===== config.mk =====
export PLATFORM = ihp-sg13g2
export DESIGN_NAME = text_stream_writer
export DESIGN_NICKNAME = d
export VERILOG_FILES = /design/src/rtl/text_stream_writer.sv
export SDC_FILE = /design/constraint.sdc
export NUM_CORES = 1
export LEC_CHECK = 0
export BUFFER_PORTS_ARGS = -buffer_cell sg13g2_buf_4
export CELL_PAD_IN_SITES_DETAIL_PLACEMENT = 0
export CELL_PAD_IN_SITES_GLOBAL_PLACEMENT = 1
export CORE_AREA = 18 18 145 148
export CTS_CLUSTER_DIAMETER = 120
export DETAILED_ROUTE_END_ITERATION = 10
export DIE_AREA = 0 0 163 166
export PLACE_DENSITY_LB_ADDON = 0.1
export SYNTH_ARGS = -nofsm -noshare
export SYNTH_HDL_FRONTEND = slang
export SYNTH_SLANG_ARGS = --single-unit

===== constraint.sdc =====
create_clock -name clk -period 1.77 [get_ports clk]
set_clock_uncertainty 0.1 [all_clocks]
set_input_delay 0.2655 -clock clk [delete_from_list [all_inputs] [get_ports clk]]
set_output_delay 0.2655 -clock clk [all_outputs]
set_load 0.1 [all_outputs]

===== src/rtl/text_stream_writer.sv =====
// text_stream_writer: turns a valid/ready ASCII stream into single-cell text-buffer writes with cursor control.
// Optional `define AUTO_CLEAR_ROW_EN blanks each row with spaces as the cursor moves onto it.
module text_stream_writer #(
    parameter int          COLS        = 60,
    parameter int          ROWS        = 20,
    parameter logic [11:0] CLEAR_COLOR = 12'h000
) (
    input  logic        clk,
    input  logic        reset,
    input  logic        in_valid,
    output logic        in_ready,
    input  logic [6:0]  in_char,
    input  logic [11:0] in_color,
    input  logic        in_lang,
    input  logic        clear_req,
    output logic        write_enable,
    output logic [6:0]  write_x,
    output logic [4:0]  write_y,
    output logic [6:0]  write_data,
    output logic [11:0] write_text_color,
    output logic        write_lang,
    input  logic        busy,
    output logic [6:0]  cursor_x,
    output logic [4:0]  cursor_y
);

    localparam logic [6:0] LAST_X = 7'(COLS - 1);
    localparam logic [4:0] LAST_Y = 5'(ROWS - 1);
    localparam logic [6:0] SPACE  = 7'h20;
    localparam logic [6:0] CH_BS  = 7'h08;
    localparam logic [6:0] CH_LF  = 7'h0A;
    localparam logic [6:0] CH_CR  = 7'h0D;

    typedef enum logic [2:0] {
        IDLE,
        ISSUE,
        GAP,
        CLEAR_ISSUE,
        CLEAR_GAP
    } state_t;

    state_t     state;
    logic       clear_pending;
    logic       row_only;
    logic [6:0] nxt_x;
    logic [4:0] nxt_y;
`ifdef AUTO_CLEAR_ROW_EN
    logic       nxt_row;
`endif

    logic [4:0] next_row;
    logic       at_eol;
    logic [6:0] adv_x;
    logic [4:0] adv_y;
    logic       printable;
    logic       full_clear;

    always_comb begin
        next_row   = (cursor_y == LAST_Y) ? '0 : cursor_y + 5'd1;
        at_eol     = (cursor_x == LAST_X);
        adv_x      = at_eol ? '0 : cursor_x + 7'd1;
        adv_y      = at_eol ? next_row : cursor_y;
        printable  = (in_char >= 7'h20) && (in_char <= 7'h7E);
        full_clear = ((state == CLEAR_ISSUE) || (state == CLEAR_GAP)) && !row_only;
        in_ready   = (state == IDLE) && !clear_pending && !reset;
    end

    always_ff @(posedge clk or posedge reset) begin
        if (reset) begin
            state            <= IDLE;
            clear_pending    <= 1'b0;
            row_only         <= 1'b0;
            nxt_x            <= '0;
            nxt_y            <= '0;
`ifdef AUTO_CLEAR_ROW_EN
            nxt_row          <= 1'b0;
`endif
            cursor_x         <= '0;
            cursor_y         <= '0;
            write_enable     <= 1'b0;
            write_x          <= '0;
            write_y          <= '0;
            write_data       <= '0;
            write_text_color <= '0;
            write_lang       <= 1'b0;
        end else begin
            write_enable <= 1'b0;
            // A request during a full clear is absorbed; during a row blank it stays pending.
            if (clear_req && !full_clear) begin
                clear_pending <= 1'b1;
            end

            case (state)
                IDLE: begin
                    if (clear_pending) begin
                        clear_pending    <= 1'b0;
                        row_only         <= 1'b0;
                        write_x          <= '0;
                        write_y          <= '0;
                        write_data       <= SPACE;
                        write_text_color <= CLEAR_COLOR;
                        write_lang       <= 1'b0;
                        state            <= CLEAR_ISSUE;
                    end else if (in_valid) begin
                        if (printable || (in_char == CH_BS && cursor_x != '0)) begin
                            write_y          <= cursor_y;
                            write_text_color <= in_color;
                            write_lang       <= in_lang;
                            nxt_y            <= printable ? adv_y : cursor_y;
`ifdef AUTO_CLEAR_ROW_EN
                            nxt_row          <= printable && at_eol;
`endif
                            if (printable) begin
                                write_x    <= cursor_x;
                                write_data <= in_char;
                                nxt_x      <= adv_x;
                            end else begin
                                write_x    <= cursor_x - 7'd1;
                                write_data <= SPACE;
                                nxt_x      <= cursor_x - 7'd1;
                            end
                            // Busy already sampled low at acceptance: strobe without a detour through ISSUE.
                            if (busy) begin
                                state <= ISSUE;
                            end else begin
                                write_enable <= 1'b1;
                                state        <= GAP;
                            end
                        end else if (in_char == CH_LF) begin
                            cursor_x <= '0;
                            cursor_y <= next_row;
`ifdef AUTO_CLEAR_ROW_EN
                            row_only         <= 1'b1;
                            write_x          <= '0;
                            write_y          <= next_row;
                            write_data       <= SPACE;
                            write_text_color <= CLEAR_COLOR;
                            write_lang       <= 1'b0;
                            state            <= CLEAR_ISSUE;
`endif
                        end else if (in_char == CH_CR) begin
                            cursor_x <= '0;
                        end
                    end
                end

                ISSUE: begin
                    if (!busy) begin
                        write_enable <= 1'b1;
                        state        <= GAP;
                    end
                end

                GAP: begin
                    cursor_x <= nxt_x;
                    cursor_y <= nxt_y;
`ifdef AUTO_CLEAR_ROW_EN
                    if (nxt_row) begin
                        row_only         <= 1'b1;
                        write_x          <= '0;
                        write_y          <= nxt_y;
                        write_data       <= SPACE;
                        write_text_color <= CLEAR_COLOR;
                        write_lang       <= 1'b0;
                        state            <= CLEAR_ISSUE;
                    end else
`endif
                    state <= IDLE;
                end

                CLEAR_ISSUE: begin
                    if (!busy) begin
                        write_enable <= 1'b1;
                        state        <= CLEAR_GAP;
                    end
                end

                CLEAR_GAP: begin
                    if (write_x == LAST_X && (row_only || write_y == LAST_Y)) begin
                        if (!row_only) begin
                            cursor_x <= '0;
                            cursor_y <= '0;
                        end
                        row_only <= 1'b0;
                        state    <= IDLE;
                    end else begin
                        if (write_x == LAST_X) begin
                            write_x <= '0;
                            write_y <= write_y + 5'd1;
                        end else begin
                            write_x <= write_x + 7'd1;
                        end
                        state <= CLEAR_ISSUE;
                    end
                end

                default: state <= IDLE;
            endcase
        end
    end

endmodule


# Word level (Yosys, flattened, before mapping)

Cells that the tools add are included.

RAM bits: 0
Latch bits: 0
Word-level logic and storage cells: 137
Output and inout bits: 46
Memories: 0
Bits in read-only memories: 0
Input bits: 25
Flip-flop bits (word level): 62

Bitwise operators: 1
Order comparisons: 2
Mux-type cells: 62
Divide/modulo/power cells: 0
Shifts and indexed selects: 0
Reduce and logical (&&, ||, !) cells: 29
Multiply operators: 0
$add $sub $neg: 5
Equal/unequal tests: 25

Operators by type and width:

| operator            | number |
|---|---|
| $mux 7              | 19 |
| $mux 5              | 14 |
| $mux 12             | 3 |
| $eq 7x4->1 const B  | 3 |
| $pmux 7 s3          | 1 |
| $ne 2x2->1 const B  | 8 |
| $mux 3              | 5 |
| $pmux 5 s3          | 1 |
| $add 7x1->7 const B | 2 |
| $eq 7x6->1 const B  | 2 |
| $pmux 7 s2          | 1 |
| $reduce_and 7->1    | 2 |
| $mux 1              | 12 |
| $pmux 3 s4          | 1 |
| $reduce_and 4->1    | 3 |
| $add 5x1->5 const B | 2 |
| $eq 5x5->1 const B  | 2 |
| $pmux 5 s2          | 1 |
| $ge 7x6->1 const B  | 1 |
| $le 7x7->1 const B  | 1 |
| $logic_and 1x1->1   | 7 |
| $reduce_bool 7->1   | 1 |
| $sub 7x1->7 const B | 1 |
| $eq 3x2->1 const B  | 2 |
| other kinds (17)    | 29 |

# Depth between registers and ports, before layout

Gate-level depths: netlist of the first run.

Depth after elaboration: 8
Gate-level depth with buffers: 8

# Worst setup path after synthesis of the first run

OpenSTA, ideal clock, no wires.

Path kind: input -> output
From: input port reset
To: output port in_ready
Required time: 1405 ps
Setup slack: -286 ps
Arrival time: 1690 ps
Stages on the path: 2
Cell sequence: inv_1 and2_1

Longest elaborated chain between the ends: 2

RTL lines:

| item                             | line | RTL |
|---|---|---|
| from (decl)                      | 9    | `input logic reset,` |
| $logic_not 1->1 (no source line) | -    |  |
| $logic_and 1x1->1                | 65   | `in_ready = (state == IDLE) && !clear_pending && !reset;` |
| to (decl)                        | 11   | `output logic in_ready,` |

No other way between the ends.

# Worst setup path in the final report of the first run

From: register state[0]
To: output port in_ready

Longest elaborated chain between the ends: 3

RTL lines:

| item                            | line | RTL |
|---|---|---|
| from (decl)                     | 42   | `state_t state;` |
| from (signal assigned)          | 70   | `state <= IDLE;` |
| from (signal assigned)          | 103  | `state <= CLEAR_ISSUE;` |
| from (signal assigned)          | 124  | `state <= ISSUE;` |
| $logic_not 3->1                 | 65   |  |
| $logic_and 1x1->1 (2 in series) | 65   |  |

No other way between the ends.

==> results of run 1 <==
==> power by group through the flow <==
stage	Sequential [W]	Clock, W	Combinational, W
after detailed placement	0.00302	0	0.00359
final	0.00301	0.00109	0.00360
after floorplan	0.00427	0	0.00130
after global routing	0.00307	0.00117	0.00384
after CTS	0.00301	0.00111	0.00361
after global placement	0.00302	0	0.00357
==> metal layers <==
metal | part of all wire [%] | track usage (%) | wire length, um | vias up
Metal5 | 0 | 0 | 0 | -
Metal4 | 1.1 | 0 | 154 | 0
Metal3 | 46 | 12.12 | 6489 | 32
Metal2 | 53 | 17.13 | 7398 | 1518
Metal1 | - | - | - | 1691
==> cells by family after synthesis <==
family / after synthesis / synth area share (%)
AOI/OAI and AO/OA: 108 / 16.98
xor gates and xnor gates: 12 / 2.755
muxes: 13 / 3.759
and+or+nand+nor: 162 / 24.13
buffers and inverters: 41 / 5.108
DFF: 61 / 47.26
==> how the worst min path moves through the flow <==
| stage | from | to | slack [ns] | cells past startpoint |
|---|---|---|---|---|
| after floorplan | nxt_x[2]$_DFFE_PP0P_ | nxt_x[2]$_DFFE_PP0P_ | 0.16 | 2 |
| after global placement | nxt_x[2]$_DFFE_PP0P_ | nxt_x[2]$_DFFE_PP0P_ | 0.17 | 2 |
| after detailed placement | nxt_x[2]$_DFFE_PP0P_ | nxt_x[2]$_DFFE_PP0P_ | 0.18 | 2 |
| after CTS | in_color[7] | write_text_color[7]$_DFFE_PP0P_ | 0.001 | 3 |
| after global routing | in_color[0] | write_text_color[0]$_DFFE_PP0P_ | 0.002 | 3 |
| final | in_color[0] | write_text_color[0]$_DFFE_PP0P_ | 0.02 | 3 |
==> flip-flops by register name, summed over array words and instances, names as in the netlist <==
register	flops
clear_pending	1
cursor_x	7
cursor_y	5
nxt_x	7
nxt_y	5
state	3
write_data	7
write_enable	1
write_lang	1
write_text_color	12
write_x	7
write_y	5
==> cell usage in the layout (no fill, tap or decap), types with 4 or more instances in the layout <==
master	n
buf_4	71
or2_1	5
and3_1	4
dlygate4sd3_1	13
dfrbpq_1	61
nand3_1	8
a21o_1	17
nand2b_1	9
a21oi_1	27
mux2_1	12
a22oi_1	6
and2_1	16
inv_1	29
buf_8	20
nor3_1	16
xor2_1	4
o21ai_1	54
or4_1	4
nor2b_1	5
buf_1	35
nand2_1	33
nor4_1	7
nor2_1	29
xnor2_1	8
==> final cells by class <==
| class | instances | area, um^2 |
|---|---|---|
| flip-flops and latches | 61 | 2988 |
| clock inverters | 3 | 16.33 |
| multi-input cells | 295 | 3016 |
| clock buffers | 17 | 391.9 |
| inverters | 28 | 159.7 |
| repair buffers | 125 | 1604 |
| fillers | 959 | 8110 |
==> worst reg2reg max path, stage delays in order (launching register included) <==
cell      delay [ns]
dfrbpq_1        0.18
or4_1           0.24
or4_1           0.22
and4_2          0.14
nor3_2          0.23
buf_2           0.17
mux2_1          0.17
==> timing repair <==
action                                  4_1_cts  5_1_grt
gates resized for setup                       0        1
endpoints found under the setup margin        0        1
endpoints found under the hold margin        11        3
hold buffers                                 10        3
==> stage by stage <==
stage / power, W / hold WS [ns]
final: 0.007689 / 0.02009
after global routing: 0.008075 / 0.002092
after CTS: 0.007726 / 0.001126
after detailed placement: 0.006614 / 0.1764
after global placement: 0.006590 / 0.1713
after floorplan: 0.005565 / 0.1616
==> metrics.md, run 1 <==
| Metric | Value |
|---|---|
| Max stage delay on crit path | 0.25 ns |
| Ys Warns | 1 |
| Hpwl dp | about 11 mm |
| Leak | 562.2 nW |
| Via density | 6.127 |
| Clock latency on the worst-skew pair | 0.33 ns |
| Post-synth top area share | 47.26% |
| Switching pwr | roughly 0.0032 W |
| CP endpoint kind | output pin |
| Drt wl/cell | around 27 um |
| Final core occ | roughly half |
| Clk Tree Root Cell | buf_4 |
| Die Height | 166 um |
| Global Route Usage Sum | between 7 and 8% |
| Max-fanout violation count | 1 |
| Max Clk Rate | 0.5963 GHz |
| Pre-CTS setup slack | around 0.16 ns |
| Kind of critical path | register to output pin |
| #FFs+latches synth | 61 |
| Pin count of the biggest net entering global routing | 17 |
| DP Cell Count | 496 |
| Critical path peak fanout | 7 |
| Area leader, netlist | dfrbpq_1 |
| CP arrival | 1.31 ns |
| Num CTS Buffers | 17 |
| VDD IR max | ~14000 uV |
| Internal power | ~0.0045 W |
| Syn nets | about 420 |
| CTS tree | built |
| Syn avg cell area | about 16 um^2 |
| Levels on crit path | 4 |
| Die area | between 20000 and 30000 um^2 |
| Share of layout cells above drive strength 1 | 22.12% |
| Final Critical Period | 1.677 ns |
| Final #Nets | 553 |
| Worst r2r src | cursor_x[3]$_DFFE_PP0P_ |
| Synthesis-to-layout area growth | 29.30% |
| Finished Layout Cells | roughly 530 |
| Final worst slack | 0.09290 ns |
| RSZ-0062 raised after global routing | false |
| DRT iter0 DRCs | 146 |
| Setup crit start kind | register |
| Initial antenna violation count | 0 |
| Worst hold path class | primary input to register |
| Final hold violations | 0 |
| N_diodes | 0 |
| Worst endpoint required time | 1.40 ns |
| Critical path launch point | state[0]$_DFFE_PP0P_ |
| Commonest cells post-synth | dfrbpq_1 (61), o21ai_1 (54), nand2_1 (33), nor2_1 (29) |
| Final worst-path cycle share | 94.75% |
| Most frequent cell after synthesis | dfrbpq_1 |
| Residual DRC count | 0 |
| Area of placed instances | approximately 7600 um^2 |
| Final max-slew violation count | 0 |
| Reg clk slew, reported paths | 0.03 ns |
| CTS H-tree lvls | 4 |
| Core ar. | 16290 um^2 |
| Sw frac | 41.00% |
| # port buffers | 70 |
| WL final | 14.04 mm |
| Post-route cell area | 8176 um^2 |
| Crit-path cells | nor3_2, nor2b_2, and2_1, buf_4 |
| Drt pass-1 iters | 4 |
| Clk pwr share | 14.1% |
| Row Count | 34 |
| Total of max-cap violations | 0 |
| TAP cells | 0 |
| Worst Max-Slew Pin Slew | 0.2767 ns |
| Overflow after GRT | 0 |
| R2r setup slk | 0.21 ns |
| Setup bufs post-CTS | 0 |
| First-pass GRT wire length | 22.51 mm |
| Reg-to-Reg End | write_x[5]$_DFFE_PP0P_ |
| Failing checks | max-fanout violations |
| Seq pwr share | a little under 40% |
| Starting density of the core | 38.83% |
| Post-DRT Antenna Nets | 0 |
| Io pins | 71 |
| Max-slew headroom | 88.97% |
| Clock Sinks | 61 |
| R2R cell count | 6 |
| Dominant cells by area after synthesis | dfrbpq_1 (47%), o21ai_1 (7.7%), a21oi_1 (3.9%) |
| Synthesized cell area | 6323 um^2 |
| Pwr/cell area | 940.5 nW/um^2 |
| Crit-path leading delay family | simple AND/OR/NAND/NOR gates |
| Setup crit end | in_ready |
| Sum Neg Setup Slack | 0 ns |
| Status | complete, but fails checks |
| Via count | about 3200 |
| Primary FF master, synth | dfrbpq_1 |
| Clock Path Buffers | 2 |
| WP buf/inv | 1 |
| Synth cell types | 40 |
| Combinational share of power | a little under half |
| Mapped Cells | 397 |
| Register area share after synthesis | 47.26% |
| Vias in the first global route | 3389 |
| Slowest cell on crit path | dfrbpq_1 |
| Gpl congestion | 0.4993 |
| Final-report setup violation count | 0 |
| DIE WIDTH | 163 um |
Note: power is estimated with default switching activity, not from simulation.
==> run 2: changes to the inputs <==
--- a/config.mk
+++ b/config.mk
@@ -6,12 +6,13 @@
 export NUM_CORES = 1
 export LEC_CHECK = 0
 export BUFFER_PORTS_ARGS = -buffer_cell sg13g2_buf_4
+export CAP_MARGIN = 25
 export CELL_PAD_IN_SITES_DETAIL_PLACEMENT = 0
 export CELL_PAD_IN_SITES_GLOBAL_PLACEMENT = 1
-export CORE_AREA = 18 18 145 148
+export CORE_AREA = 18 18 165 168
 export CTS_CLUSTER_DIAMETER = 120
 export DETAILED_ROUTE_END_ITERATION = 10
-export DIE_AREA = 0 0 163 166
+export DIE_AREA = 0 0 183 186
 export PLACE_DENSITY_LB_ADDON = 0.1
 export SYNTH_ARGS = -nofsm -noshare
 export SYNTH_HDL_FRONTEND = slang
==> run 2 against run 1 <==
Compared with the run above: largest cell class unchanged; the run still ends with max-fanout violations unresolved; critical endpoint unchanged; combinational power hardly changed; register-to-register slack better by 0.02 ns; first-iteration DRC count is 23% lower.
==> metrics.md, run 2 (synthesis results as in run 1) <==
| Metric | Value |
|---|---|
| Final #Nets | 543 |
| Max-slew headroom | 88.33% |
| Overflow after GRT | 0 |
| Crit-path cells | nor3_2, nor2b_2, and2_1, buf_4 |
| Via count | between 3000 and 4000 |
| Post-DRT Antenna Nets | 0 |
| CP arrival | 1.24 ns |
| Switching pwr | 0.003269 W |
| # port buffers | 70 |
| Vias in the first global route | 3395 |
| Row Count | 39 |
| Sum Neg Setup Slack | 0 ns |
| CP endpoint kind | output pin |
| Total of max-cap violations | 0 |
| Io pins | 71 |
| Final hold violations | 0 |
| Sw frac | 38.70% |
| Core ar. | 21580 um^2 |
| Starting density of the core | 29.30% |
| Max stage delay on crit path | ~0.25 ns |
| Hpwl dp | 11.55 mm |
| Crit-path leading delay family | simple AND/OR/NAND/NOR gates |
| Status | complete, but fails checks |
| Kind of critical path | register to output pin |
| WP buf/inv | 1 |
| Drt pass-1 iters | 4 |
| Slowest cell on crit path | dfrbpq_1 |
| Clock latency on the worst-skew pair | around 0.3 ns |
| Pin count of the biggest net entering global routing | 17 |
| Commonest non-fill, non-tap cells in the layout | buf_4 (70), dfrbpq_1 (61), o21ai_1 (54) |
| CTS Hold Bufs | 0 |
| Share of layout cells above drive strength 1 | between 20% and 30% |
| Final worst-path cycle share | 90.74% |
| Clock Sinks | 61 |
| Setup crit start kind | register |
| Residual DRC count | 0 |
| Reg clk slew, reported paths | about 0.030 ns |
| Initial antenna violation count | 0 |
| DRT iter0 DRCs | 113 |
| Failing checks | max-fanout violations |
| Synthesis-to-layout area growth | 31.39% |
| RSZ-0062 raised after global routing | false |
| Die Height | 186 um |
| Post-cts gate resize count | 0 |
| Commonest non-fill, non-tap cell in the layout | buf_4 |
| Setup bufs post-CTS | 0 |
| CTS tree | built |
| Max Clk Rate | 0.6227 GHz |
| Final Critical Period | 1.606 ns |
| Final-report setup violation count | 0 |
| Worst endpoint required time | around 1.4 ns |
| N_diodes | 0 |
| Drt wl/cell | 28.29 um |
| WL final | 14.68 mm |
| Pwr/cell area | 1017 nW/um^2 |
| Max-fanout violation count | 1 |
| Critical path peak fanout | 8 |
| Gpl congestion | 0.5352 |
| Max FFs per register | 12 |
| Worst Max-Slew Pin Slew | 0.2925 ns |
| Final max-slew violation count | 0 |
| First-pass GRT wire length | 22.99 mm |
| Worst hold path class | primary input to register |
| Num CTS Buffers | 17 |
| Internal power | just over 0.005 W |
| Via density | a little over 6 |
| VDD IR max | 12060 uV |
| Post-route cell area | 8308 um^2 |
| Clk Tree Root Cell | buf_8 |
| Clock Path Buffers | 2 |
| CTS H-tree lvls | 4 |
| Area of placed instances | 7539 um^2 |
| TAP cells | 0 |
| Global Route Usage Sum | 6.122% |
| Seq pwr share | 35.6% |
| Largest Register | write_text_color |
| Leak | 882.4 nW |
| Combinational share of power | 42.2% |
| Die area | 34040 um^2 |
| Clk pwr share | 22.2% |
| DIE WIDTH | about 180 um |
[run 2: cell count changes in the layout (fill, tap and decap cells not counted), sizes merged]
cell	previous run	this run
buf	129	132
dlygate4sd3	13	0
[run 2: worst register-to-register path, stage delays in order, from the launching register on]
cell      delay [ns]
dfrbpq_1        0.18
or4_1           0.24
or4_1           0.20
a21o_1          0.14
nand3_1         0.06
buf_1           0.20
buf_1           0.17
nand2_1         0.07
o21ai_1         0.04
[run 2: final timing paths]
path	from	endpoint	slack [ns]	cells past startpoint
max in group asynchronous	reset	write_text_color[1]$_DFFE_PP0P_	0.87	4
min in group asynchronous	reset	write_text_color[9]$_DFFE_PP0P_	0.17	2
min	busy	write_enable$_DFF_PP0_	0.02	2
max reg2reg	cursor_x[2]$_DFFE_PP0P_	nxt_y[4]$_DFFE_PP0P_	0.23	8
min reg2reg	write_lang$_DFFE_PP0P_	write_lang$_DFFE_PP0P_	0.18	2
max	state[1]$_DFFE_PP0P_	in_ready	0.16	4
[run 2: layout make-up]
type                            instances  area (um^2)
Fill cell                            1389        13270
Multi-Input combinational cell        295         3016
Sequential cell                        61         2988
Timing Repair Buffer                  115         1379
Clock buffer                           17        749.3
Inverter                               28        159.7
Clock inverter                          3        16.33
[run 2: stage by stage]
step	hold WS, ns	worst slack (ns)	instances	util, %	power, W
after global routing	0.003006	0.03449	519	38.50	0.008871
after global placement	0.1732	0.1706	499	34.93	0.006633
after CTS	0.005843	0.07491	519	38.48	0.008531
final	0.02044	0.1640	519	38.50	0.008446
after detailed placement	0.1761	0.1630	499	34.93	0.006626
after floorplan	0.1616	0.09436	397	-	0.005565
[run 2: power by group through the flow]
stage               sequential, W  clock [W]  combinational, W
global placement          0.00304          0           0.00359
CTS                       0.00302    0.00191           0.00360
detailed placement        0.00302          0           0.00360
floorplan                 0.00427          0           0.00130
finish                    0.00301    0.00188           0.00357
global route              0.00307    0.00198           0.00382
[run 2: layer usage]
layer | GRT usage [%] | routed length [um] | vias to the layer above
Metal1 | - | - | 1679
Metal2 | 14.42 | 7358 | 1441
Metal3 | 10.52 | 7060 | 43
Metal4 | 0 | 261 | 0
Metal5 | 0 | 0 | -
==> run 3: changes to the inputs <==
--- a/config.mk
+++ b/config.mk
@@ -13,7 +13,8 @@
 export CTS_CLUSTER_DIAMETER = 120
 export DETAILED_ROUTE_END_ITERATION = 10
 export DIE_AREA = 0 0 183 186
-export PLACE_DENSITY_LB_ADDON = 0.1
+export PLACE_DENSITY_LB_ADDON = 0.15
+export SKIP_CTS_REPAIR_TIMING = 1
 export SYNTH_ARGS = -nofsm -noshare
 export SYNTH_HDL_FRONTEND = slang
 export SYNTH_SLANG_ARGS = --single-unit
==> run 3 against run 2 <==
Compared with the run above: the flow still finishes with violations (max-fanout violations); global-route usage is 0.061 points lower; non-clock buffer count rose by 4; power barely moved; highest routed layer is now Metal5; core utilization grew 0.25 points; combinational power barely moved; sequential cell count unchanged; routed wire length shrank 0.84%; maximum frequency increased by 1.9%; largest power group unchanged; largest cell class unchanged.
==> metrics.md, run 3 (synthesis results as in run 1) <==
| Metric | Value |
|---|---|
| Final #Nets | 547 |
| DP Cell Count | 499 |
| FILL cells | 1379 |
| Footprint of the multi-input gates | 3012 um^2 |
| Pin count of the biggest net entering global routing | 17 |
| Drt pass-1 iters | 4 |
| Final worst-path cycle share | 89.07% |
| Overflow after GRT | 0 |
| Finished Layout Cells | 523 |
| WL final | 14.56 mm |
| Sum Neg Setup Slack | 0 ns |
| Worst Max-Slew Pin Slew | 0.3923 ns |
| Hold path cells | 3 |
| Critical path peak fanout | 7 |
| Worst r2r src | write_x[3]$_DFFE_PP0P_ |
| Worst hold path class | primary input to register |
| Hold EP | write_text_color[9]$_DFFE_PP0P_ |
| Worst hold start | in_color[9] |
| Max-slew headroom | 84.35% |
| Post-DRT Antenna Nets | 0 |
| Setup crit start kind | register |
| Status | complete, but fails checks |
| # port buffers | 70 |
| R2R cell count | 8 |
| First-pass GRT wire length | ~23 mm |
| Max-fanout violation count | 1 |
| Drt wl/cell | around 28 um |
| Final max-slew violation count | 0 |
| Clk Tree Root Cell | buf_8 |
| Initial antenna violation count | 0 |
| Clock Sinks | 61 |
| Failing checks | max-fanout violations |
| Share of layout cells above drive strength 1 | between 20% and 30% |
| Leak | 883.5 nW |
| Commonest non-fill, non-tap cells in the layout | buf_4 (70), dfrbpq_1 (61), o21ai_1 (54) |
| Area of placed instances | 7559 um^2 |
| Final worst slack | 0.1934 ns |
| Pre-CTS setup slack | 0.1725 ns |
| Gpl congestion | 0.5255 |
| Commonest non-fill, non-tap cell in the layout | buf_4 |
| Hpwl dp | between 10 and 15 mm |
| Kind of critical path | register to output pin |
| CP endpoint kind | output pin |
| Max FFs per register | 12 |
| Core ar. | about 22000 um^2 |
| Final Critical Period | 1.577 ns |
| Max Clk Rate | 0.6343 GHz |
| Via density | 6.096 |
| Largest Register | write_text_color |
| Reg-to-Reg End | write_x[3]$_DFFE_PP0P_ |
| Clock Path Buffers | 2 |
| Num CTS Buffers | 17 |
| VDD IR max | about 6700 uV |
| Post-route cell area | 8363 um^2 |
| Io pins | 71 |
| CP arrival | 1.21 ns |
| Starting density of the core | between 20% and 30% |
| Die area | 34040 um^2 |
| DRT iter0 DRCs | 153 |
| Die Height | around 190 um |
| CTS H-tree lvls | 4 |
| Total of max-cap violations | 0 |
| Critical path launch point | state[2]$_DFFE_PP0P_ |
| Clock latency on the worst-skew pair | 0.29 ns |
| Vias in the first global route | 3309 |
| Final-report setup violation count | 0 |
| DIE WIDTH | 183 um |
| RSZ-0062 raised after global routing | false |
| CTS tree | built |
| Reg area | 2988 um^2 |
| Reg clk slew, reported paths | 0.03 ns |
| Residual DRC count | 0 |
| Pwr/cell area | about 1000 nW/um^2 |
| Via count | 3188 |
| TAP cells | 0 |
| Global Route Usage Sum | between 6 and 7% |
| Final hold violations | 0 |
| N_diodes | 0 |
| Row Count | 39 |
| Synthesis-to-layout area growth | 32.25% |
| Worst endpoint required time | 1.40 ns |
| R2r setup slk | 0.22 ns |
[run 3: how the worst max path moves through the flow]
stage,endpoint,cells after the start,slack [ns]
after global placement,write_text_color[10]$_DFFE_PP0P_,8,0.20
after floorplan,write_x[5]$_DFFE_PP0P_,6,0.09
after CTS,in_ready,4,0.02
after detailed placement,write_text_color[8]$_DFFE_PP0P_,8,0.17
final,in_ready,4,0.19
after global routing,write_x[3]$_DFFE_PP0P_,8,0.07
[run 3: metal layers]
layer   wire length (um)  global-route usage, %
Metal2              7662                  15.12
Metal3              6723                  9.775
Metal5                10                      0
Metal4               159                      0
[run 3: critical path: stages (launching register included)]
cell and delay (ns):
dfrbpq_1 0.24, nor3_2 0.14, nor2b_1 0.22, and2_1 0.14, buf_4 0.17
[run 3: report_power, final]
| group | total (W) | internal (W) | switching, W |
|---|---|---|---|
| Clock | 0.00188 | 0.00135 | 0.000523 |
| Sequential | 0.00300 | 0.00266 | 0.000334 |
| Combinational | 0.00357 | 0.00117 | 0.00240 |
| Total | 0.00845 | 0.00519 | 0.00326 |
[run 3: cell type report]
type	instances	area share, %
clock buffer	17	8.961
inverter	28	1.909
sequential	61	35.73
multi-input combinational	295	36.02
clock inverter	3	0.1953
timing repair buffer	119	17.18
[run 3: per-stage QoR]
stage	hold slack, ns	total power (W)	utilization (%)
finish	0.04027	0.008449	38.75
floorplan	0.1616	0.005565	-
global route	0.02017	0.008861	38.75
detailed placement	0.1810	0.006605	35.02
global placement	0.1752	0.006604	35.02
CTS	-0.01064	0.008516	38.57
